$ cat config.mk
export PLATFORM = asap7
export DESIGN_NAME = paint_ctrl
export DESIGN_NICKNAME = d
export VERILOG_FILES = /design/src/rtl/paint_pkg.sv /design/src/rtl/stamp_gen.sv /design/src/rtl/paint_ctrl.sv
export SDC_FILE = /design/constraint.sdc
export NUM_CORES = 1
export LEC_CHECK = 0
export ABC_CLOCK_PERIOD_IN_PS = 1098
export BUFFER_PORTS_ARGS = -buffer_cell BUFx2_ASAP7_75t_R
export CORE_ASPECT_RATIO = 1.75
export CORE_MARGIN = 1.5
export CORE_UTILIZATION = 40
export CORNER = WC
export CTS_CLUSTER_SIZE = 16
export DETAILED_ROUTE_END_ITERATION = 7
export GPL_TIMING_DRIVEN = 0
export PLACE_DENSITY = 0.66
export SETUP_SLACK_MARGIN = 50.0
export SLEW_MARGIN = 40
export SYNTH_ARGS = -nofsm -noshare
export SYNTH_HDL_FRONTEND = slang
export SYNTH_HIERARCHICAL = 1
export SYNTH_MINIMUM_KEEP_SIZE = 0
export SYNTH_SLANG_ARGS = --single-unit
$ cat constraint.sdc
# times in ps, capacitances in fF
create_clock -name clk -period 1098 [get_ports clk]
set_input_delay 54.9 -clock clk [delete_from_list [all_inputs] [get_ports clk]]
set_output_delay 54.9 -clock clk [all_outputs]
set_load 2 [all_outputs]
$ cat src/rtl/paint_pkg.sv
// Shared types and constants for the paint controller.
// Holds raster defaults, stamp records and the 3x3 slot-offset table.
package paint_pkg;

   localparam int WIDTH_DEF  = 160;
   localparam int HEIGHT_DEF = 120;
   localparam int NSLOT      = 9;

   typedef logic [2:0] color_t;

   typedef enum logic {
      IDLE,
      STAMP
   } state_t;

   typedef struct packed {
      logic [7:0] x;
      logic [7:0] y;
      logic       brush;
      color_t     color;
   } stamp_t;

   // Two's-complement offsets, raster order: dy outer, dx inner.
   localparam logic [1:0] DX_TBL [NSLOT] = '{
      2'b11, 2'b00, 2'b01,
      2'b11, 2'b00, 2'b01,
      2'b11, 2'b00, 2'b01
   };

   localparam logic [1:0] DY_TBL [NSLOT] = '{
      2'b11, 2'b11, 2'b11,
      2'b00, 2'b00, 2'b00,
      2'b01, 2'b01, 2'b01
   };

   function automatic logic [8:0] sext_off(input logic [1:0] o);
      return {{7{o[1]}}, o};
   endfunction

endpackage

$ cat src/rtl/stamp_gen.sv
// Slot sequencer: walks the stamp slots, applies offsets and clips.
// Produces the coordinate of the slot that follows the next clock edge.
module stamp_gen
   import paint_pkg::*;
#(
   parameter int WIDTH  = WIDTH_DEF,
   parameter int HEIGHT = HEIGHT_DEF
) (
   input  logic       clk,
   input  logic       reset_n,
   input  logic       start,
   input  logic       step,
   input  logic [7:0] new_x,
   input  logic [7:0] new_y,
   input  logic       new_brush,
   input  logic [7:0] cur_x,
   input  logic [7:0] cur_y,
   input  logic       cur_brush,
   output logic [7:0] nxt_x,
   output logic [7:0] nxt_y,
   output logic       nxt_hit,
   output logic       last
);

   localparam logic [8:0] W9 = 9'(WIDTH);
   localparam logic [8:0] H9 = 9'(HEIGHT);

   logic [3:0] slot;
   logic [3:0] idx;
   logic [7:0] cx;
   logic [7:0] cy;
   logic       cb;
   logic [8:0] dx;
   logic [8:0] dy;
   logic [8:0] sx;
   logic [8:0] sy;

   always_comb begin
      cx  = start ? new_x : cur_x;
      cy  = start ? new_y : cur_y;
      cb  = start ? new_brush : cur_brush;
      idx = start ? 4'd0 : slot + 4'd1;
      dx  = '0;
      dy  = '0;
      if (cb && idx < 4'(NSLOT)) begin
         dx = sext_off(DX_TBL[idx]);
         dy = sext_off(DY_TBL[idx]);
      end
      // Bit 8 set means the slot went negative.
      sx      = {1'b0, cx} + dx;
      sy      = {1'b0, cy} + dy;
      nxt_hit = !sx[8] && (sx < W9) && !sy[8] && (sy < H9);
      nxt_x   = sx[7:0];
      nxt_y   = sy[7:0];
      last    = cur_brush ? (slot == 4'(NSLOT - 1)) : 1'b1;
   end

   always_ff @(posedge clk or negedge reset_n) begin
      if (!reset_n) begin
         slot <= '0;
      end else if (start) begin
         slot <= '0;
      end else if (step) begin
         slot <= slot + 4'd1;
      end
   end

endmodule

$ cat src/rtl/paint_ctrl.sv
// Paint controller: config register, one-deep pending buffer and
// stamp FSM driving a valid/ready framebuffer write port.
module paint_ctrl
   import paint_pkg::*;
#(
   parameter int WIDTH  = WIDTH_DEF,
   parameter int HEIGHT = HEIGHT_DEF
) (
   input  logic       clk,
   input  logic       reset_n,
   input  logic       pkt_valid,
   input  logic       update_config,
   input  logic       brush,
   input  logic [2:0] new_color,
   input  logic [7:0] x,
   input  logic [7:0] y,
   input  logic       fb_ready,
   output logic       wr_en,
   output logic [7:0] wr_x,
   output logic [7:0] wr_y,
   output logic [2:0] wr_color,
   output logic       busy,
   output logic       dropped
);

   localparam logic [8:0] W9 = 9'(WIDTH);
   localparam logic [8:0] H9 = 9'(HEIGHT);

   state_t state;
   state_t state_n;
   logic   cfg_brush;
   color_t cfg_color;
   stamp_t cur;
   stamp_t pend;
   stamp_t snap;
   stamp_t src;
   logic   pend_valid;
   logic   pend_n;

   logic       pos;
   logic       in_rng;
   logic       done;
   logic       fin;
   logic       start;
   logic       step;
   logic       store;
   logic       drop;
   logic [7:0] nxt_x;
   logic [7:0] nxt_y;
   logic       nxt_hit;
   logic       last;

   always_comb begin
      snap   = '{x: x, y: y, brush: cfg_brush, color: cfg_color};
      pos    = pkt_valid & ~update_config;
      in_rng = ({1'b0, x} < W9) && ({1'b0, y} < H9);
      // A clipped slot has wr_en low and completes without fb_ready.
      done   = (state == STAMP) && (!wr_en || fb_ready);
      fin    = done && last;
      step   = done && !last;
      drop   = pos && (!in_rng || ((state == STAMP) && pend_valid));
      start  = ((state == IDLE) && pos && in_rng)
             || (fin && (pend_valid || (pos && in_rng)));
      store  = (state == STAMP) && !fin && pos && in_rng
             && !pend_valid;
      src    = pend_valid ? pend : snap;

      state_n = state;
      if (start) begin
         state_n = STAMP;
      end else if (fin) begin
         state_n = IDLE;
      end

      pend_n = pend_valid;
      if (store) begin
         pend_n = 1'b1;
      end else if (start && pend_valid) begin
         pend_n = 1'b0;
      end
   end

   stamp_gen #(
      .WIDTH (WIDTH),
      .HEIGHT(HEIGHT)
   ) u_gen (
      .clk      (clk),
      .reset_n  (reset_n),
      .start    (start),
      .step     (step),
      .new_x    (src.x),
      .new_y    (src.y),
      .new_brush(src.brush),
      .cur_x    (cur.x),
      .cur_y    (cur.y),
      .cur_brush(cur.brush),
      .nxt_x    (nxt_x),
      .nxt_y    (nxt_y),
      .nxt_hit  (nxt_hit),
      .last     (last)
   );

   always_ff @(posedge clk or negedge reset_n) begin
      if (!reset_n) begin
         state      <= IDLE;
         cfg_brush  <= 1'b0;
         cfg_color  <= '0;
         cur        <= '0;
         pend       <= '0;
         pend_valid <= 1'b0;
         wr_en      <= 1'b0;
         wr_x       <= '0;
         wr_y       <= '0;
         wr_color   <= '0;
         busy       <= 1'b0;
         dropped    <= 1'b0;
      end else begin
         state      <= state_n;
         pend_valid <= pend_n;
         busy       <= (state_n == STAMP) | pend_n;
         dropped    <= drop;
         if (pkt_valid && update_config) begin
            cfg_brush <= brush;
            cfg_color <= new_color;
         end
         if (store) begin
            pend <= snap;
         end
         if (start) begin
            cur <= src;
         end
         if (start || step) begin
            wr_en    <= nxt_hit;
            wr_x     <= nxt_x;
            wr_y     <= nxt_y;
            wr_color <= start ? src.color : cur.color;
         end else if (fin) begin
            wr_en <= 1'b0;
         end
      end
   end

endmodule

$ cat asap7_excerpts/config.mk
# Excerpt of asap7/config.mk
# The design's config.mk overrides what is set with ?=.
export DONT_USE_CELLS          = *x1p*_ASAP7* *xp*_ASAP7*
export DONT_USE_CELLS          += SDF* ICG*
export IO_PLACER_H             ?= M4
export IO_PLACER_V             ?= M5
export MIN_ROUTING_LAYER       ?= M2
export MIN_CLK_ROUTING_LAYER   ?= M4
export MAX_ROUTING_LAYER       ?= M7
$ cat asap7_excerpts/tech.lef
# Excerpt of asap7/lef/asap7_tech_1x_201209.lef
LAYER M1
  TYPE ROUTING ;
  DIRECTION VERTICAL ;
  PITCH 0.036 ;
  WIDTH 0.018 ;
END M1
LAYER M2
  TYPE ROUTING ;
  DIRECTION HORIZONTAL ;
  WIDTH 0.018 ;
  PITCH 0.045 0.036 ;
END M2
LAYER M3
  TYPE ROUTING ;
  DIRECTION VERTICAL ;
  PITCH 0.036 ;
  WIDTH 0.018 ;
END M3
LAYER M4
  TYPE ROUTING ;
  DIRECTION HORIZONTAL ;
  PITCH 0.048 ;
  WIDTH 0.024 ;
END M4
LAYER M5
  TYPE ROUTING ;
  DIRECTION VERTICAL ;
  PITCH 0.048 ;
  WIDTH 0.024 ;
END M5
LAYER M6
  TYPE ROUTING ;
  DIRECTION HORIZONTAL ;
  PITCH 0.064 ;
  WIDTH 0.032 ;
END M6
LAYER M7
  TYPE ROUTING ;
  DIRECTION VERTICAL ;
  PITCH 0.064 ;
  WIDTH 0.032 ;
  TYPE ROUTING ;
  DIRECTION VERTICAL ;
END M7
# Excerpt of asap7/lef/asap7sc7p5t_28_R_1x_220121a.lef
SITE asap7sc7p5t
  CLASS CORE ;
  SIZE 0.054 BY 0.270 ;
END asap7sc7p5t
$ cat asap7_excerpts/setRC.tcl
# Excerpt of asap7/setRC.tcl
# kohm/um and fF/um, for estimates until the routed wires are extracted.
set_layer_rc -layer M2 -resistance 4.62311E-02 -capacitance 1.84542E-01
set_layer_rc -layer M3 -resistance 3.63251E-02 -capacitance 1.53955E-01
set_layer_rc -layer M4 -resistance 2.03083E-02 -capacitance 1.89434E-01
set_layer_rc -layer M5 -resistance 1.93005E-02 -capacitance 1.71593E-01
set_layer_rc -layer M6 -resistance 1.18619E-02 -capacitance 1.76146E-01
set_layer_rc -layer M7 -resistance 1.25311E-02 -capacitance 1.47030E-01
set_wire_rc -signal -resistance 3.23151E-02 -capacitance 1.73323E-01
set_wire_rc -clock -resistance 5.13971E-02 -capacitance 1.44549E-01
$ cat asap7_excerpts/cells.lib
/* Parts of the Liberty data used for synthesis and timing (excerpt, values as in the source).
   Cells: for some kinds of gate, the type with the most total area after synthesis of the first
   run. It also covers part of the worst setup path after layout of the first run. Delay tables are
   given for some arcs of that path. Further tables are examples, with their first few index points
   only. Units and nominal conditions, the same in each file, are given once. Everything else is
   left out. */
/* asap7/lib/NLDM/asap7sc7p5t_AO_RVT_SS_nldm_211120.lib.gz */
library (asap7sc7p5t_AO_RVT_SS_nldm_211120) {
  delay_model : table_lookup;
  capacitive_load_unit (1,ff);
  leakage_power_unit : "1pW";
  time_unit : "1ps";
  voltage_unit : "1V";
  input_threshold_pct_fall : 50;
  input_threshold_pct_rise : 50;
  nom_temperature : 100;
  nom_voltage : 0.63;
  output_threshold_pct_fall : 50;
  output_threshold_pct_rise : 50;
  slew_lower_threshold_pct_fall : 10;
  slew_lower_threshold_pct_rise : 10;
  slew_upper_threshold_pct_fall : 90;
  slew_upper_threshold_pct_rise : 90;
  operating_conditions (PVT_0P63V_100C) {
    process : 1;
    temperature : 100;
    voltage : 0.63;
  }
  cell (AO21x1_ASAP7_75t_R) {
    area : 0.08748;
    leakage_power () {
      value : 1595.57;
    }
    pin (Y) {
      direction : output;
      function : "(A1 * A2) + (B)";
      max_capacitance : 46.08;
    }
    pin (A1) {
      direction : input;
      capacitance : 0.514506;
      rise_capacitance : 0.514506;
      fall_capacitance : 0.50706;
    }
    pin (A2) {
      direction : input;
      capacitance : 0.528252;
      rise_capacitance : 0.528014;
      fall_capacitance : 0.528252;
    }
    pin (B) {
      direction : input;
      capacitance : 0.529141;
      rise_capacitance : 0.525341;
      fall_capacitance : 0.529141;
    }
  }
}
/* asap7/lib/NLDM/asap7sc7p5t_INVBUF_RVT_SS_nldm_220122.lib.gz */
library (asap7sc7p5t_INVBUF_RVT_SS_nldm_211120) {
  cell (INVx1_ASAP7_75t_R) {
    area : 0.04374;
    leakage_power () {
      value : 707.158;
    }
    pin (Y) {
      direction : output;
      function : "!A";
      max_capacitance : 46.08;
    }
    pin (A) {
      direction : input;
      capacitance : 0.578766;
      rise_capacitance : 0.578766;
      fall_capacitance : 0.578112;
    }
  }
}
/* asap7/lib/NLDM/asap7sc7p5t_OA_RVT_SS_nldm_211120.lib.gz */
library (asap7sc7p5t_OA_RVT_SS_nldm_211120) {
  power_lut_template (power_template_7x7_x1) {
    variable_1 : input_transition_time;
    variable_2 : total_output_net_capacitance;
  }
  cell (OA21x2_ASAP7_75t_R) {
    area : 0.10206;
    leakage_power () {
      value : 2495.68;
    }
    pin (Y) {
      direction : output;
      function : "(A1 * B) + (A2 * B)";
      max_capacitance : 92.16;
      internal_power () {
        related_pin : "B";
        when : "(!A1 * A2)";
        rise_power (power_template_7x7_x1) {
          index_1 ("5, 10");
          index_2 ("1.44, 2.88, 5.76");
          values ( \
            "0.137654, 0.143701, 0.149335", \
            "0.135728, 0.141562, 0.147293" \
          );
        }
      }
    }
    pin (A1) {
      direction : input;
      capacitance : 0.513005;
      rise_capacitance : 0.508331;
      fall_capacitance : 0.513005;
    }
    pin (A2) {
      direction : input;
      capacitance : 0.542924;
      rise_capacitance : 0.542924;
      fall_capacitance : 0.542145;
    }
    pin (B) {
      direction : input;
      capacitance : 0.531608;
      rise_capacitance : 0.531608;
      fall_capacitance : 0.525547;
    }
  }
}
/* asap7/lib/NLDM/asap7sc7p5t_SEQ_RVT_SS_nldm_220123.lib */
library (asap7sc7p5t_SEQ_RVT_SS_nldm_220123) {
  power_lut_template (passive_power_template_7x1) {
    variable_1 : input_transition_time;
  }
  cell (DFFASRHQNx1_ASAP7_75t_R) {
    area : 0.37908;
    leakage_power () {
      value : 4004.39;
    }
    pin (QN) {
      direction : output;
      function : "IQN";
      max_capacitance : 46.08;
    }
    pin (CLK) {
      direction : input;
      capacitance : 0.433982;
      rise_capacitance : 0.433982;
      fall_capacitance : 0.433396;
      internal_power () {
        when : "(!D * !RESETN * !SETN * !QN)";
        rise_power (passive_power_template_7x1) {
          index_1 ("5, 10");
          values ( \
            "0.212268, 0.210696" \
          );
        }
      }
    }
    pin (D) {
      direction : input;
      capacitance : 0.527811;
      rise_capacitance : 0.527811;
      fall_capacitance : 0.521693;
    }
    pin (RESETN) {
      direction : input;
      capacitance : 0.704025;
      rise_capacitance : 0.704025;
      fall_capacitance : 0.701066;
    }
    pin (SETN) {
      direction : input;
      capacitance : 1.02641;
      rise_capacitance : 1.02641;
      fall_capacitance : 1.0259;
    }
    ff (IQN,IQNN) {
      clear : "!SETN";
      clocked_on : "CLK";
      next_state : "!D";
      preset : "!RESETN";
    }
  }
}
/* asap7/lib/NLDM/asap7sc7p5t_SIMPLE_RVT_SS_nldm_211120.lib.gz */
library (asap7sc7p5t_SIMPLE_RVT_SS_nldm_211120) {
  lu_table_template (delay_template_7x7_x1) {
    variable_1 : input_net_transition;
    variable_2 : total_output_net_capacitance;
  }
  cell (NAND2x1_ASAP7_75t_R) {
    area : 0.08748;
    pin (Y) {
      direction : output;
      function : "(!A) + (!B)";
      max_capacitance : 46.08;
      timing () {
        related_pin : "A";
        timing_sense : negative_unate;
        timing_type : combinational;
        cell_fall (delay_template_7x7_x1) {
          index_1 ("5, 10, 20, 40, 80, 160, 320");
          index_2 ("0.72, 1.44, 2.88, 5.76, 11.52, 23.04, 46.08");
          values ( \
            "10.402, 13.6025, 19.934, 32.554, 57.7606, 108.158, 208.919", \
            "12.0322, 15.2586, 21.6163, 34.2424, 59.4611, 109.865, 210.637", \
            "14.6827, 18.1063, 24.5065, 37.1576, 62.3612, 112.783, 213.525", \
            "18.3263, 22.4295, 29.7093, 42.6, 67.7948, 118.3, 218.948", \
            "23.3257, 28.7459, 37.6811, 52.6073, 78.271, 128.941, 229.611", \
            "28.8695, 36.6375, 48.7152, 67.6634, 98.083, 150.588, 250.867", \
            "33.6787, 45.0014, 62.3365, 88.6727, 127.749, 188.975, 294.827" \
          );
        }
      }
    }
    pin (A) {
      direction : input;
      capacitance : 0.924899;
      rise_capacitance : 0.924899;
      fall_capacitance : 0.89242;
    }
    pin (B) {
      direction : input;
      capacitance : 0.924444;
      rise_capacitance : 0.924352;
      fall_capacitance : 0.924444;
    }
  }
  cell (NOR2x2_ASAP7_75t_R) {
    area : 0.1458;
    pin (Y) {
      direction : output;
      function : "(!A * !B)";
      max_capacitance : 92.16;
      timing () {
        related_pin : "B";
        timing_sense : negative_unate;
        timing_type : combinational;
        cell_fall (delay_template_7x7_x1) {
          index_1 ("5, 10, 20, 40, 80, 160, 320");
          index_2 ("1.44, 2.88, 5.76, 11.52, 23.04, 46.08, 92.16");
          values ( \
            "10.3059, 13.9895, 21.1008, 35.1225, 63.0514, 118.84, 230.519", \
            "12.0117, 15.7406, 22.9417, 36.9486, 64.8714, 120.69, 232.24", \
            "15.6109, 19.4243, 26.5561, 40.7421, 68.6444, 124.404, 235.833", \
            "20.764, 25.9905, 34.0992, 48.1849, 76.2921, 132.044, 243.336", \
            "28.0662, 35.3628, 46.5631, 63.4651, 91.5749, 147.092, 258.34", \
            "38.5984, 48.7032, 64.3616, 87.7314, 122.444, 178.716, 288.761", \
            "54.1154, 67.5355, 89.3344, 121.215, 169.709, 239.811, 352.845" \
          );
        }
      }
    }
    pin (A) {
      direction : input;
      capacitance : 1.81013;
      rise_capacitance : 1.75854;
      fall_capacitance : 1.81013;
    }
    pin (B) {
      direction : input;
      capacitance : 1.92722;
      rise_capacitance : 1.92722;
      fall_capacitance : 1.9247;
    }
  }
  cell (OR3x1_ASAP7_75t_R) {
    area : 0.08748;
    pin (Y) {
      direction : output;
      function : "(A) + (B) + (C)";
      max_capacitance : 46.08;
      timing () {
        related_pin : "C";
        timing_sense : positive_unate;
        timing_type : combinational;
        cell_fall (delay_template_7x7_x1) {
          index_1 ("5, 10, 20, 40, 80, 160, 320");
          index_2 ("0.72, 1.44, 2.88, 5.76, 11.52, 23.04, 46.08");
          values ( \
            "43.1336, 48.6578, 57.6897, 73.1781, 101.795, 157.706, 269.092", \
            "44.2832, 49.8127, 58.8612, 74.3498, 102.966, 158.86, 270.26", \
            "46.2898, 51.8108, 60.8392, 76.32, 104.954, 160.882, 272.265", \
            "49.9615, 55.4759, 64.4735, 79.9924, 108.598, 164.506, 275.89", \
            "55.8616, 61.5917, 70.8082, 86.4769, 115.17, 171.063, 282.463", \
            "63.9555, 70.0792, 79.7669, 95.8531, 124.937, 181.136, 292.48", \
            "75.9836, 82.5547, 92.858, 109.67, 139.301, 195.703, 307.468" \
          );
        }
      }
    }
    pin (A) {
      direction : input;
      capacitance : 0.549179;
      rise_capacitance : 0.549179;
      fall_capacitance : 0.548439;
    }
    pin (B) {
      direction : input;
      capacitance : 0.510903;
      rise_capacitance : 0.504309;
      fall_capacitance : 0.510903;
    }
    pin (C) {
      direction : input;
      capacitance : 0.511424;
      rise_capacitance : 0.50249;
      fall_capacitance : 0.511424;
    }
  }
  cell (XNOR2x2_ASAP7_75t_R) {
    area : 0.16038;
    leakage_power () {
      value : 3279.96;
    }
    pin (Y) {
      direction : output;
      function : "(A * B) + (!A * !B)";
      max_capacitance : 92.16;
    }
    pin (A) {
      direction : input;
      capacitance : 0.902191;
      rise_capacitance : 0.901377;
      fall_capacitance : 0.902191;
    }
    pin (B) {
      direction : input;
      capacitance : 0.858791;
      rise_capacitance : 0.858791;
      fall_capacitance : 0.773648;
    }
  }
}
# Cells and area after synthesis of the first run, for the excerpt's cell types
[synth_cell_usage]
columns = ["cell_type", "count", "area_um2"]
rows = [
  ["DFFASRHQNx1", 72, 27.294],
  ["OA21x2", 47, 4.797],
  ["AO21x1", 50, 4.374],
  ["INVx1", 67, 2.931],
  ["XNOR2x2", 14, 2.245],
  ["NAND2x1", 22, 1.925],
  ["OR3x1", 12, 1.050],
  ["NOR2x2", 1, 0.146],
  ["types not in the excerpt (39)", 221, 25.602],
  ["all cells", 506, 70.363],
]

# Cell delays on the worst setup path of the routed design of the first run
# With extracted wires. A load is pins plus wire; the timer also models wire resistance, so a delay can differ from the table's value at that load.
[layout_launch]
path_kind = "reg-to-reg"
launch_clk_at_ps = 93.4
[layout_arcs]
columns = ["cell_type", "arc", "edges", "wire_delay_in_ps", "input_slew_ps", "load_fF", "arc_delay_ps"]
rows = [
  ["DFFASRHQNx1", "CLK to QN", "rise to rise", 0.0, 33.0, 1.25, 91.4],
  ["BUFx6f", "A to Y", "rise to rise", 0.1, 38.2, 6.74, 36.4],
  ["NAND2x1", "A to Y", "rise to fall", 1.4, 23.8, 2.15, 22.1],
  ["OR3x1", "C to Y", "fall to fall", 0.2, 33.3, 1.15, 52.0],
  ["NAND2x1", "B to Y", "fall to rise", 0.1, 23.2, 2.15, 28.0],
  ["OA21x2", "B to Y", "rise to rise", 0.3, 43.5, 6.12, 57.7],
  ["NOR2x2", "B to Y", "rise to fall", 0.7, 53.0, 4.02, 32.6],
  ["OAI21x1", "A1 to Y", "fall to rise", 0.2, 37.7, 1.65, 31.0],
  ["BUFx4f", "A to Y", "rise to rise", 0.1, 39.2, 10.69, 46.7],
  ["INVx2", "A to Y", "rise to fall", 3.3, 48.3, 3.43, 26.2],
  ["BUFx8", "A to Y", "fall to fall", 0.6, 29.1, 9.37, 49.0],
  ["BUFx6f", "A to Y", "fall to fall", 2.0, 27.0, 8.92, 36.6],
  ["AO21x1", "A1 to Y", "fall to fall", 0.9, 24.8, 2.39, 45.0],
  ["AND3x1", "C to Y", "fall to fall", 0.5, 32.4, 0.58, 30.8],
  ["BUFx2", "A to Y", "fall to fall", 0.0, 12.3, 2.81, 34.4],
  ["FAx1", "A to CON", "fall to rise", 0.3, 21.8, 1.22, 40.6],
  ["INVx1", "A to Y", "rise to fall", 0.0, 67.1, 1.51, 29.9],
  ["FAx1", "CI to CON", "fall to rise", 0.1, 31.6, 1.25, 42.5],
  ["INVx1", "A to Y", "rise to fall", 0.1, 67.5, 1.38, 28.9],
  ["OR3x1", "A to Y", "fall to fall", 0.1, 30.3, 0.94, 47.7],
  ["OAI21x1", "A2 to Y", "fall to rise", 0.1, 21.5, 0.96, 20.8],
  ["XOR2x2", "B to Y", "rise to fall", 0.1, 29.0, 2.58, 48.7],
  ["OAI21x1", "A2 to Y", "fall to rise", 0.4, 25.0, 0.68, 19.7],
  ["AND4x2", "B to Y", "rise to rise", 0.1, 24.8, 0.74, 51.1],
  ["AO21x1", "A1 to Y", "rise to rise", 0.1, 20.9, 0.69, 28.2],
]
[layout_path_end]
arrival_time_ps = 1083.1
required_time_ps = 1164.5
setup_slack_ps = 81.4

==> results.py, run 1 <==
metrics = {
    "outcome": {
        "status": "completed",
    },
    "power_and_ir_drop": {
        "cellPowerDensity_mw_per_mm2": 4890,
        "pwr-share-seq_pct": 26.2,
        "ir_drop_uv": 1430,
        "pwr-share-clk_pct": 9.7,
        "swShare_pct": 39.2,
        "power.internal_w": 0.000252,
        "total_power_w": 0.000415,
        "p_leak_nw": 857,
        "power_frac_comb_pct": 64.0,
        "switching_power_w": 0.000163,
    },
    "sta": {
        "maxSlewHeadroom_pct": 52.2,
        "hold_violations": 0,
        "min_period_ps": 1017,
        "fin_ws_ps": 81.4,
        "post-route-period-util_pct": 92.6,
        "setup_viol": 0,
        "grt_setup_unrepaired": "no",
        "slew_viol_final": 0,
        "fmax_mhz": 984,
        "fin_skew_ps": 6.87,
        "tightest_slew_ps": 153,
    },
    "floorplanning": {
        "rows": 64,
        "start_util_pct": 40.8,
        "dieHeight_um": 20.5,
        "io_pins": 47,
        "die_w_um": 13.0,
        "core_area_um2": 173,
        "die_area_um2": 268,
    },
    "cells_and_area": {
        "finish.utilization_pct": 49.2,
        "areaGrowthSynthToFinish_pct": 20.7,
        "antennaDiodeCount": 0,
        "design_area_um2": 85.0,
        "finalNetCount": 690,
        "multiInputGateArea_um2": 36.6,
        "fill_cells": 946,
        "seq_area_um2": 27.3,
        "drive_gt1_share_pct": 43.2,
    },
    "clock_tree": {
        "cts_root_buf": "BUFx4",
        "cts_buffer_depth": 2,
        "clk_pin_slew_worst_paths_ps": 34,
        "cts.sinks": 72,
        "cts_max_level": 3,
        "cts_buffers": 9,
        "cts_tree": "done",
        "clk_latency_ps": 94,
    },
    "yosys": {
        "syn_area_per_cell_um2": 0.139,
        "synthArstFlopShare_pct": 100,
        "synthCells": 506,
        "synth-main-ff-cell": "DFFASRHQNx1",
        "synth_top_area_share_pct": 38.8,
        "yosysTopAreaCell": "DFFASRHQNx1",
        "synthDistinctLibCells": 47,
        "yosysWarnings": 33,
        "netlist_top_cells_area": "DFFASRHQNx1, OA21x2, AO21x1, AO211x2, INVx1",
        "ys_seq_elements": 72,
        "syn_area_um2": 70.4,
        "seq_area_frac_synth_pct": 38.8,
    },
    "place": {
        "dp_slack_ps": -8.02,
        "io_buffers": 46,
        "hpwl_um": 1210,
        "finalWeightedCongestion": 0.564,
        "dpl-instance-area_um2": 81.1,
    },
    "global_routing": {
        "overflow": 0,
        "grt_max_degree": 30,
        "grt_pass1_wl_um": 2420,
        "grt_util_all_layers_pct": 7.08,
        "grt_pass1_vias": 4787,
    },
    "drt": {
        "vias_per_cell": 6.33,
        "postRouteAntennaNets": 0,
        "drt-pass1-iter-count": 4,
        "drc": 0,
        "drt_iter0_markers": 85,
        "vias": 5017,
        "wl_per_cell_um": 1.92,
        "drt-total-wl_um": 1520,
    },
    "setup_path": {
        "reg2reg_to": "wr_en",
        "critPathBufInv": 8,
        "path_cells": "BUFx6f > NAND2x1 > OR3x1 > NAND2x1 > OA21x2 > NOR2x2 > OAI21x1 > BUFx4f > INVx2 > BUFx8 > BUFx6f > AO21x1 > AND3x1 > BUFx2 > FAx1 > INVx1 > FAx1 > INVx1 > OR3x1 > OAI21x1 > XOR2x2 > OAI21x1 > AND4x2 > AO21x1",
        "start_kind": "flip-flop",
        "reg2regPathDepth": 24,
        "crit_type": "flip-flop to flip-flop",
        "cp-end-kind": "flip-flop",
        "crit_slowest_cell": "DFFASRHQNx1",
        "arrival_ps": 1083,
        "worst-path-max-fanout": 11,
        "slowest_delay_ps": 91,
        "crit_family": "buffers and inverters",
        "rr_startpoint": "u_gen/slot[0]",
        "rrSetupSlack_ps": 81,
        "crit_top_cell": "OAI21x1",
        "cp.required_ps": 1164,
    },
    "flow_run": {
        "maxCapViolCount": 0,
    },
    "hold_path": {
        "worst_hold_path_type": "primary input to asynchronous set/reset pin",
    },
}
==> logic make-up (layout without fill, tap and decap cells) <==
logic type,after synthesis,after routing,share of synthesized area [%]
AND/OR/NAND/NOR,117,117,15.7
adder cells (fa/ha/maj),3,3,0.870
AO/OA/AOI/OAI,186,186,30.7
flip-flops,72,72,38.8
buffers and inverters,106,195,9.28
other,2,72,0.124
XOR/XNOR,20,20,4.58
==> sequential cells by signal, indices dropped and copies added (netlist names) <==
| signal | cells |
|---|---|
| pend_valid | 1 |
| busy | 1 |
| wr_x | 8 |
| wr_color | 3 |
| cfg_brush | 1 |
| dropped | 1 |
| pend | 20 |
| wr_en | 1 |
| cur | 20 |
| cfg_color | 3 |
| state | 1 |
| u_gen/slot | 4 |
| wr_y | 8 |
==> per-stage QoR <==
stage          TNS (ps)  hold slack [ps]  std cells
6_report              0             7.71        793
5_1_grt               0             4.27        793
4_1_cts               0             8.22        792
3_5_place_dp      -8.02             68.6        752
3_3_place_gp      -1.60             87.7        750
2_1_floorplan         0             26.7        576
==> cell type report <==
class | count | share of cell area (%)
clock buffer | 12 | 1.73
multi-input combinational | 326 | 43.1
tie | 72 | 3.71
sequential | 72 | 32.1
inverter | 69 | 3.64
tap | 128 | 4.39
timing repair buffer | 75 | 7.02
clock inverter | 2 | 0.189
buffer | 37 | 4.08
==> synth_stat cells (2+ instances only) <==
| cell | n |
|---|---|
| AND2x2 | 24 |
| AND2x4 | 2 |
| AND3x1 | 7 |
| AND4x1 | 4 |
| AO211x2 | 15 |
| AO21x1 | 50 |
| AO21x2 | 10 |
| AOI21x1 | 10 |
| BUFx2 | 21 |
| BUFx3 | 6 |
| BUFx4f | 3 |
| BUFx6f | 6 |
| DFFASRHQNx1 | 72 |
| FAx1 | 3 |
| INVx1 | 67 |
| NAND2x1 | 22 |
| NAND3x1 | 2 |
| NOR2x1 | 22 |
| OA211x2 | 23 |
| OA21x2 | 47 |
| OA222x2 | 2 |
| OA22x2 | 2 |
| OAI21x1 | 20 |
| OAI22x1 | 2 |
| OR2x2 | 4 |
| OR2x4 | 2 |
| OR3x1 | 12 |
| OR4x1 | 8 |
| OR4x2 | 2 |
| TIEHIx1 | 2 |
| XNOR2x2 | 14 |
| XOR2x2 | 5 |
==> worst max path at each step <==
| stage | startpoint | end | slack [ps] | depth (start not counted) |
|---|---|---|---|---|
| 2_1_floorplan | u_gen/slot[0] | wr_en | 96 | 24 |
| 3_3_place_gp | u_gen/slot[1] | wr_en | -2 | 23 |
| 3_5_place_dp | u_gen/slot[1] | wr_en | -8 | 23 |
| 4_1_cts | u_gen/slot[0] | wr_en | 58 | 24 |
| 5_1_grt | u_gen/slot[0] | wr_en | 48 | 24 |
| 6_report | u_gen/slot[0] | wr_en | 81 | 24 |
==> cells in the final DEF, fill, tap and decap left out, types with 20 or more instances in the layout <==
cell type,count
NOR2x1,20
DFFASRHQNx1,72
AO21x1,50
OA211x2,23
OAI21x1,20
TIEHIx1,72
AND2x2,24
BUFx2,91
INVx1,66
OA21x2,47
NAND2x1,21
==> worst reg2reg max path: stages, from the launching register on <==
cell and delay, ps:
DFFASRHQNx1 91, BUFx6f 37, NAND2x1 24, OR3x1 52, NAND2x1 28, OA21x2 58, NOR2x2 33, OAI21x1 31
BUFx4f 47, INVx2 29, BUFx8 50, BUFx6f 39, AO21x1 46, AND3x1 31, BUFx2 34, FAx1 41
INVx1 30, FAx1 43, INVx1 29, OR3x1 48, OAI21x1 21, XOR2x2 49, OAI21x1 20, AND4x2 51
AO21x1 28
==> per-layer routing <==
| metal | vias to the layer above | track usage, % | wire, um | share of wire, % |
|---|---|---|---|---|
| M4 | 42 | 1.75 | 81 | 5.3 |
| M5 | 0 | 2.02 | 40 | 2.6 |
| M1 | 1944 | - | - | - |
| M6 | 0 | 0 | 0 | 0 |
| M7 | - | 0 | 0 | 0 |
| M2 | 2828 | 12.6 | 486 | 32 |
| M3 | 203 | 17.3 | 915 | 60 |
==> power by group through the flow <==
stage | registers, W | clock network, W | logic (W)
finish | 0.000109 | 0.0000404 | 0.000266
detailed placement | 0.000111 | 0 | 0.000261
CTS | 0.000109 | 0.0000412 | 0.000266
global placement | 0.000111 | 0 | 0.000257
floorplan | 0.000110 | 0 | 0.000223
global route | 0.000110 | 0.0000431 | 0.000279
==> what timing repair did <==
item	4_1_cts	5_1_grt
endpoints found under the hold margin	39	0
hold buffers	22	0
pin swaps	0	1
gates resized for setup	2	3
endpoints found under the setup margin	1	1
setup buffers	4	1
No activity file was read; power rests on OpenSTA's default activity.
==> inputs of run 2 (changes only) <==
Settings changed: CORE_UTILIZATION 40 to 55, PLACE_DENSITY 0.66 to 0.83.
==> run 2 against run 1 <==
Net effect: first-iteration DRC count is 2.4% higher; register-to-register slack worse by 2 ps; sequential power hardly changed; sequential cell count stayed put; critical endpoint unchanged; highest routed layer unchanged.
==> results.py, run 2 (synthesis results as in run 1) <==
metrics = {
    "outcome": {
        "status": "completed",
    },
    "cells_and_area": {
        "areaGrowthSynthToFinish_pct": 20.6,
        "mostFrequentLayoutCell": "BUFx2",
        "stdcell_count": 777,
        "reg_top3": "cur x20, pend x20",
        "finalNetCount": 692,
        "drive_gt1_share_pct": 43.5,
        "antennaDiodeCount": 0,
        "final_cell_mix": "BUFx2, DFFASRHQNx1, TIEHIx1",
        "fill_cells": 659,
    },
    "sta": {
        "setup_viol": 0,
        "fin_skew_ps": 6.86,
        "grt_setup_unrepaired": "no",
        "slew_viol_final": 0,
        "fin_ws_ps": 79.1,
        "maxSlewHeadroom_pct": 51.2,
        "min_period_ps": 1019,
        "hold_violations": 0,
        "tightest_slew_ps": 156,
        "post-route-period-util_pct": 92.8,
        "fmax_mhz": 981,
    },
    "hold_path": {
        "holdPathEnd": "dropped",
        "worst_hold_path_type": "primary input to flip-flop",
        "hold-path-cell-count": 4,
        "min-delay-start": "update_config",
    },
    "clock_tree": {
        "cts_buffer_depth": 2,
        "cts_max_level": 3,
        "cts.sinks": 72,
        "cts_buffers": 9,
        "clk_pin_slew_worst_paths_ps": 35,
        "clk_latency_ps": 93,
        "cts_root_buf": "BUFx4",
        "cts_tree": "done",
    },
    "floorplanning": {
        "start_util_pct": 56.6,
        "die_area_um2": 207,
        "dieHeight_um": 18.0,
        "io_pins": 47,
        "die_w_um": 11.6,
        "core_area_um2": 124,
        "rows": 54,
    },
    "setup_path": {
        "rrSetupSlack_ps": 79,
        "rr_startpoint": "u_gen/slot[0]",
        "reg2reg_to": "wr_en",
        "crit_type": "flip-flop to flip-flop",
        "cp-end-kind": "flip-flop",
        "arrival_ps": 1084,
        "cp.required_ps": 1164,
        "worst-path-max-fanout": 11,
        "reg2regPathDepth": 24,
        "start_kind": "flip-flop",
    },
    "global_routing": {
        "grt_pass1_vias": 4999,
        "grt_util_all_layers_pct": 8.71,
        "grt_pass1_wl_um": 2390,
        "overflow": 0,
        "grt_max_degree": 28,
    },
    "drt": {
        "vias_per_cell": 6.55,
        "vias": 5091,
        "drt-pass1-iter-count": 4,
        "drt_iter0_markers": 87,
        "drc": 0,
        "wl_per_cell_um": 1.84,
        "postRouteAntennaNets": 0,
        "drt-total-wl_um": 1430,
    },
    "power_and_ir_drop": {
        "p_leak_nw": 868,
        "ir_drop_uv": 1230,
        "cellPowerDensity_mw_per_mm2": 4960,
    },
    "place": {
        "place_inst": 732,
        "io_buffers": 46,
        "dp_slack_ps": -10.2,
        "hpwl_um": 1150,
        "finalWeightedCongestion": 0.613,
    },
    "flow_run": {
        "maxCapViolCount": 0,
    },
}
==> run 2: cell count changes in the layout (fill, tap and decap cells not counted) <==
cell     delta
BUFx10      +1
BUFx6f      +1
INVx3       +1
INVx2       -1
BUFx2       +4
INVx4       -1
BUFx12f     -1
BUFx16f     +1
BUFx4f      -1
==> run 2: worst max-delay path by stage <==
stage,startpoint,endpoint,depth (start not counted)
2_1_floorplan,u_gen/slot[0],wr_en,24
3_3_place_gp,u_gen/slot[1],wr_en,23
3_5_place_dp,u_gen/slot[1],wr_en,23
4_1_cts,u_gen/slot[0],wr_en,24
5_1_grt,u_gen/slot[0],wr_en,24
6_report,u_gen/slot[0],wr_en,24
==> run 2: through the flow <==
step                hold slack (ps)  cell area [um^2]  utilization (%)  setup TNS, ps  total power, W
CTS                            3.68              84.5             68.0              0        0.000419
finish                         17.0              84.9             68.2              0        0.000421
floorplan                      26.7              73.4                -              0        0.000332
detailed placement             66.3              80.6             64.8          -10.2        0.000372
global route                   12.7              84.9             68.2              0        0.000437
global placement               87.8              79.9             64.3              0        0.000366
==> run 2: cell type report <==
type / instances / area (um^2) / area share, %
Buffer: 37 / 3.50 / 4.12
Clock buffer: 15 / 1.82 / 2.15
Clock inverter: 1 / 0.0729 / 0.0859
Inverter: 69 / 3.11 / 3.66
Multi-Input combinational cell: 326 / 36.6 / 43.1
Sequential cell: 72 / 27.3 / 32.2
Tap cell: 108 / 3.15 / 3.71
Tie cell: 72 / 3.15 / 3.71
Timing Repair Buffer: 77 / 6.17 / 7.27
==> run 2: critical path: stages, from the launching register on <==
cell and delay (ps):
DFFASRHQNx1 97, BUFx6f 39, NAND2x1 30, OR3x1 35
NAND2x1 21, OA21x2 45, NAND2x2 30, OAI21x1 28
BUFx6f 39, BUFx4f 42, BUFx3 43, AO21x1 38
OA211x2 64, NOR2x2 32, INVx3 24, FAx1 40
INVx1 32, FAx1 48, INVx1 30, OR3x1 49
OAI21x1 21, XOR2x2 49, OAI21x1 19, AND4x2 52
AO21x1 29
==> run 2: per-layer routing <==
| metal | global-route usage [%] | vias to the layer above | routed length, um |
|---|---|---|---|
| M1 | - | 1951 | - |
| M2 | 15.7 | 2815 | 434 |
| M3 | 21.1 | 279 | 846 |
| M4 | 2.08 | 46 | 106 |
| M5 | 2.92 | 0 | 45 |
| M6 | 0 | 0 | 0 |
| M7 | 0 | - | 0 |
==> run 2: repair_timing <==
action,CTS,global route
pin swaps,1,3
gates resized for setup,2,5
hold endpoints to repair,39,3
setup endpoints to repair,1,1
setup buffers,4,2
hold buffers,22,1
==> run 2: power by group <==
group          switching [W]  internal, W
combinational       0.000132     0.000135
clock              0.0000209    0.0000239
sequential         0.0000114    0.0000975
==> inputs of run 3 (changes only) <==
Settings changed: ABC_AREA from default to 1, CTS_CLUSTER_DIAMETER from default to 15, CTS_CLUSTER_SIZE 16 to 25.
==> run 3 against run 2 <==
Net effect: combinational power rose by 13%; synthesized cell count rose by 13%; setup slack gained 12 ps; sequential power rose by 7%; die area grew 3.1%.
==> results.py, run 3 <==
metrics = {
    "yosys": {
        "synthCells": 574,
        "synth-main-ff-cell": "DFFASRHQNx1",
        "netlist_top_cells_area": "DFFASRHQNx1, OAI21x1, NAND2x1, AO21x1, NOR2x1",
        "synth_most_common_cell": "INVx1",
        "synthDistinctLibCells": 33,
        "yosysTopAreaCell": "DFFASRHQNx1",
        "ys_seq_elements": 72,
        "yosys-top-cells-count": "INVx1, DFFASRHQNx1, NAND2x1",
        "synthArstFlopShare_pct": 100,
        "synth_top_area_share_pct": 37.3,
        "syn_area_um2": 73.1,
        "seq_area_frac_synth_pct": 37.3,
        "yosysWarnings": 33,
        "syn_area_per_cell_um2": 0.127,
    },
    "drt": {
        "drc": 0,
        "vias": 4981,
        "drt-pass1-iter-count": 3,
        "vias_per_cell": 5.92,
        "postRouteAntennaNets": 0,
        "drt-total-wl_um": 1350,
        "drt_iter0_markers": 40,
        "wl_per_cell_um": 1.61,
    },
    "power_and_ir_drop": {
        "cellPowerDensity_mw_per_mm2": 5290,
        "pwr-share-clk_pct": 8.5,
        "p_leak_nw": 850,
        "swShare_pct": 45.6,
        "switching_power_w": 0.000209,
        "total_power_w": 0.000459,
        "power_frac_comb_pct": 66.0,
        "ir_drop_uv": 1530,
        "pwr-share-seq_pct": 25.5,
        "power.internal_w": 0.000249,
    },
    "sta": {
        "hold_violations": 0,
        "fin_skew_ps": 6.28,
        "min_period_ps": 1006,
        "post-route-period-util_pct": 91.7,
        "fin_tns_setup_ps": 0,
        "tightest_slew_ps": 164,
        "setup_viol": 0,
        "slew_viol_final": 0,
        "grt_setup_unrepaired": "no",
        "maxSlewHeadroom_pct": 48.6,
        "fmax_mhz": 994,
    },
    "place": {
        "place_inst": 804,
        "dpl-instance-area_um2": 83.4,
        "finalWeightedCongestion": 0.539,
        "io_buffers": 46,
        "hpwl_um": 1140,
    },
    "cells_and_area": {
        "stdcell_count": 841,
        "multiInputGateArea_um2": 38.3,
        "drive_gt1_share_pct": 26.5,
        "design_area_um2": 86.6,
        "antennaDiodeCount": 0,
        "areaGrowthSynthToFinish_pct": 18.5,
        "reg_top3": "cur x20, pend x20",
        "seq_area_um2": 27.3,
        "fill_cells": 694,
        "mostFrequentLayoutCell": "INVx1",
        "final_cell_mix": "INVx1, BUFx2, NAND2x1, DFFASRHQNx1, TIEHIx1",
        "finalNetCount": 754,
    },
    "clock_tree": {
        "cts_root_buf": "BUFx4",
        "cts.sinks": 72,
        "clk_latency_ps": 92,
        "cts_tree": "done",
        "cts_max_level": 3,
        "clk_pin_slew_worst_paths_ps": 33,
        "cts_buffers": 9,
        "cts_buffer_depth": 2,
    },
    "setup_path": {
        "cp-end-kind": "flip-flop",
        "start_kind": "flip-flop",
        "cp.required_ps": 1162,
        "worst-path-max-fanout": 13,
        "arrival_ps": 1070,
        "crit_type": "flip-flop to flip-flop",
    },
    "global_routing": {
        "grt_max_degree": 31,
        "grt_util_all_layers_pct": 8.08,
        "grt_pass1_vias": 4982,
        "overflow": 0,
        "grt_pass1_wl_um": 2280,
    },
    "outcome": {
        "status": "completed",
    },
    "floorplanning": {
        "die_area_um2": 214,
        "core_area_um2": 131,
        "io_pins": 47,
        "die_w_um": 11.7,
        "dieHeight_um": 18.3,
        "start_util_pct": 55.6,
        "rows": 56,
    },
    "flow_run": {
        "maxCapViolCount": 0,
    },
    "hold_path": {
        "worst_hold_path_type": "primary input to flip-flop",
    },
}
==> run 3: critical path, cell delays in order, from the launching register on <==
cell and delay, ps:
DFFASRHQNx1 101, BUFx12f 38, AND3x1 43, AO21x1 42
AO21x1 39, BUFx6f 34, OAI21x1 29, INVx3 33
BUFx6f 43, BUFx3 48, NOR2x1 33, INVx1 27
AO32x1 41, AO21x1 39, NOR2x1 25, FAx1 51
INVx1 33, FAx1 50, AOI21x1 35, AOI21x1 32
XOR2x2 52, AOI21x1 22, OAI21x1 25, NOR3x2 19
NAND2x1 20, OAI21x1 15
==> run 3: area by class of cell <==
type,instances,share of cell area (%)
multi-input cells,371,44.2
flip-flops and latches,72,31.5
repair buffers,71,6.50
inverters,107,5.74
well taps,112,3.77
tie cells,72,3.63
plain buffers,22,2.91
clock buffers,12,1.58
clock inverters,2,0.202
==> run 3: path summary, 6_finish.rpt <==
kind	cells past startpoint	start	slack (ps)	end
max reg2reg	25	u_gen/slot[1]	92	wr_en
min in group asynchronous	3	reset_n	9	wr_y[2]
min	3	x[5]	5	pend[17]
max	25	u_gen/slot[1]	92	wr_en
min reg2reg	1	pend[1]	81	pend[1]
max in group asynchronous	3	reset_n	1006	cur[3]
==> run 3: timing repair <==
item                       CTS  global route
gates cloned                 0             0
setup buffers                1             6
hold endpoints to repair    35             2
setup endpoints to repair    1             1
pin swaps                    0             1
hold buffers                14             2
gates resized for setup      0             2
==> run 3: cells by family (layout without fill, tap and decap cells) <==
| kind of cell | count (synthesis) | count (layout) | share of synthesized area, % |
|---|---|---|---|
| xor+xnor | 17 | 17 | 3.77 |
| compound gates | 161 | 161 | 23.1 |
| simple gates | 190 | 190 | 24.7 |
| fa+ha+maj | 3 | 3 | 0.837 |
| other cells | 2 | 72 | 0.120 |
| buf+inv | 129 | 214 | 10.2 |
| flops | 72 | 72 | 37.3 |
==> run 3: per-stage QoR <==
step	utilization [%]	setup slack (ps)	hold slack, ps
after detailed placement	63.4	50.5	69.8
after CTS	65.5	62.8	0.335
final	65.9	91.6	5.46
after floorplan	-	137	26.7
after global routing	65.9	55.0	1.33
after global placement	63.0	58.2	82.0
==> run 3: routing by layer <==
layer  GRT usage (%)  wire (um)
M7                 0          0
M6                 0          0
M5              2.04         31
M4              2.20         69
M3              20.1        819
M2              14.1        430
==> run 3: power by group through the flow <==
| stage | Combinational [W] | Sequential (W) | Clock (W) |
|---|---|---|---|
| final | 0.000303 | 0.000117 | 0.0000388 |
| after global routing | 0.000319 | 0.000119 | 0.0000411 |
| after CTS | 0.000301 | 0.000117 | 0.0000391 |
| after detailed placement | 0.000298 | 0.000120 | 0 |
| after global placement | 0.000293 | 0.000119 | 0 |
| after floorplan | 0.000260 | 0.000117 | 0 |
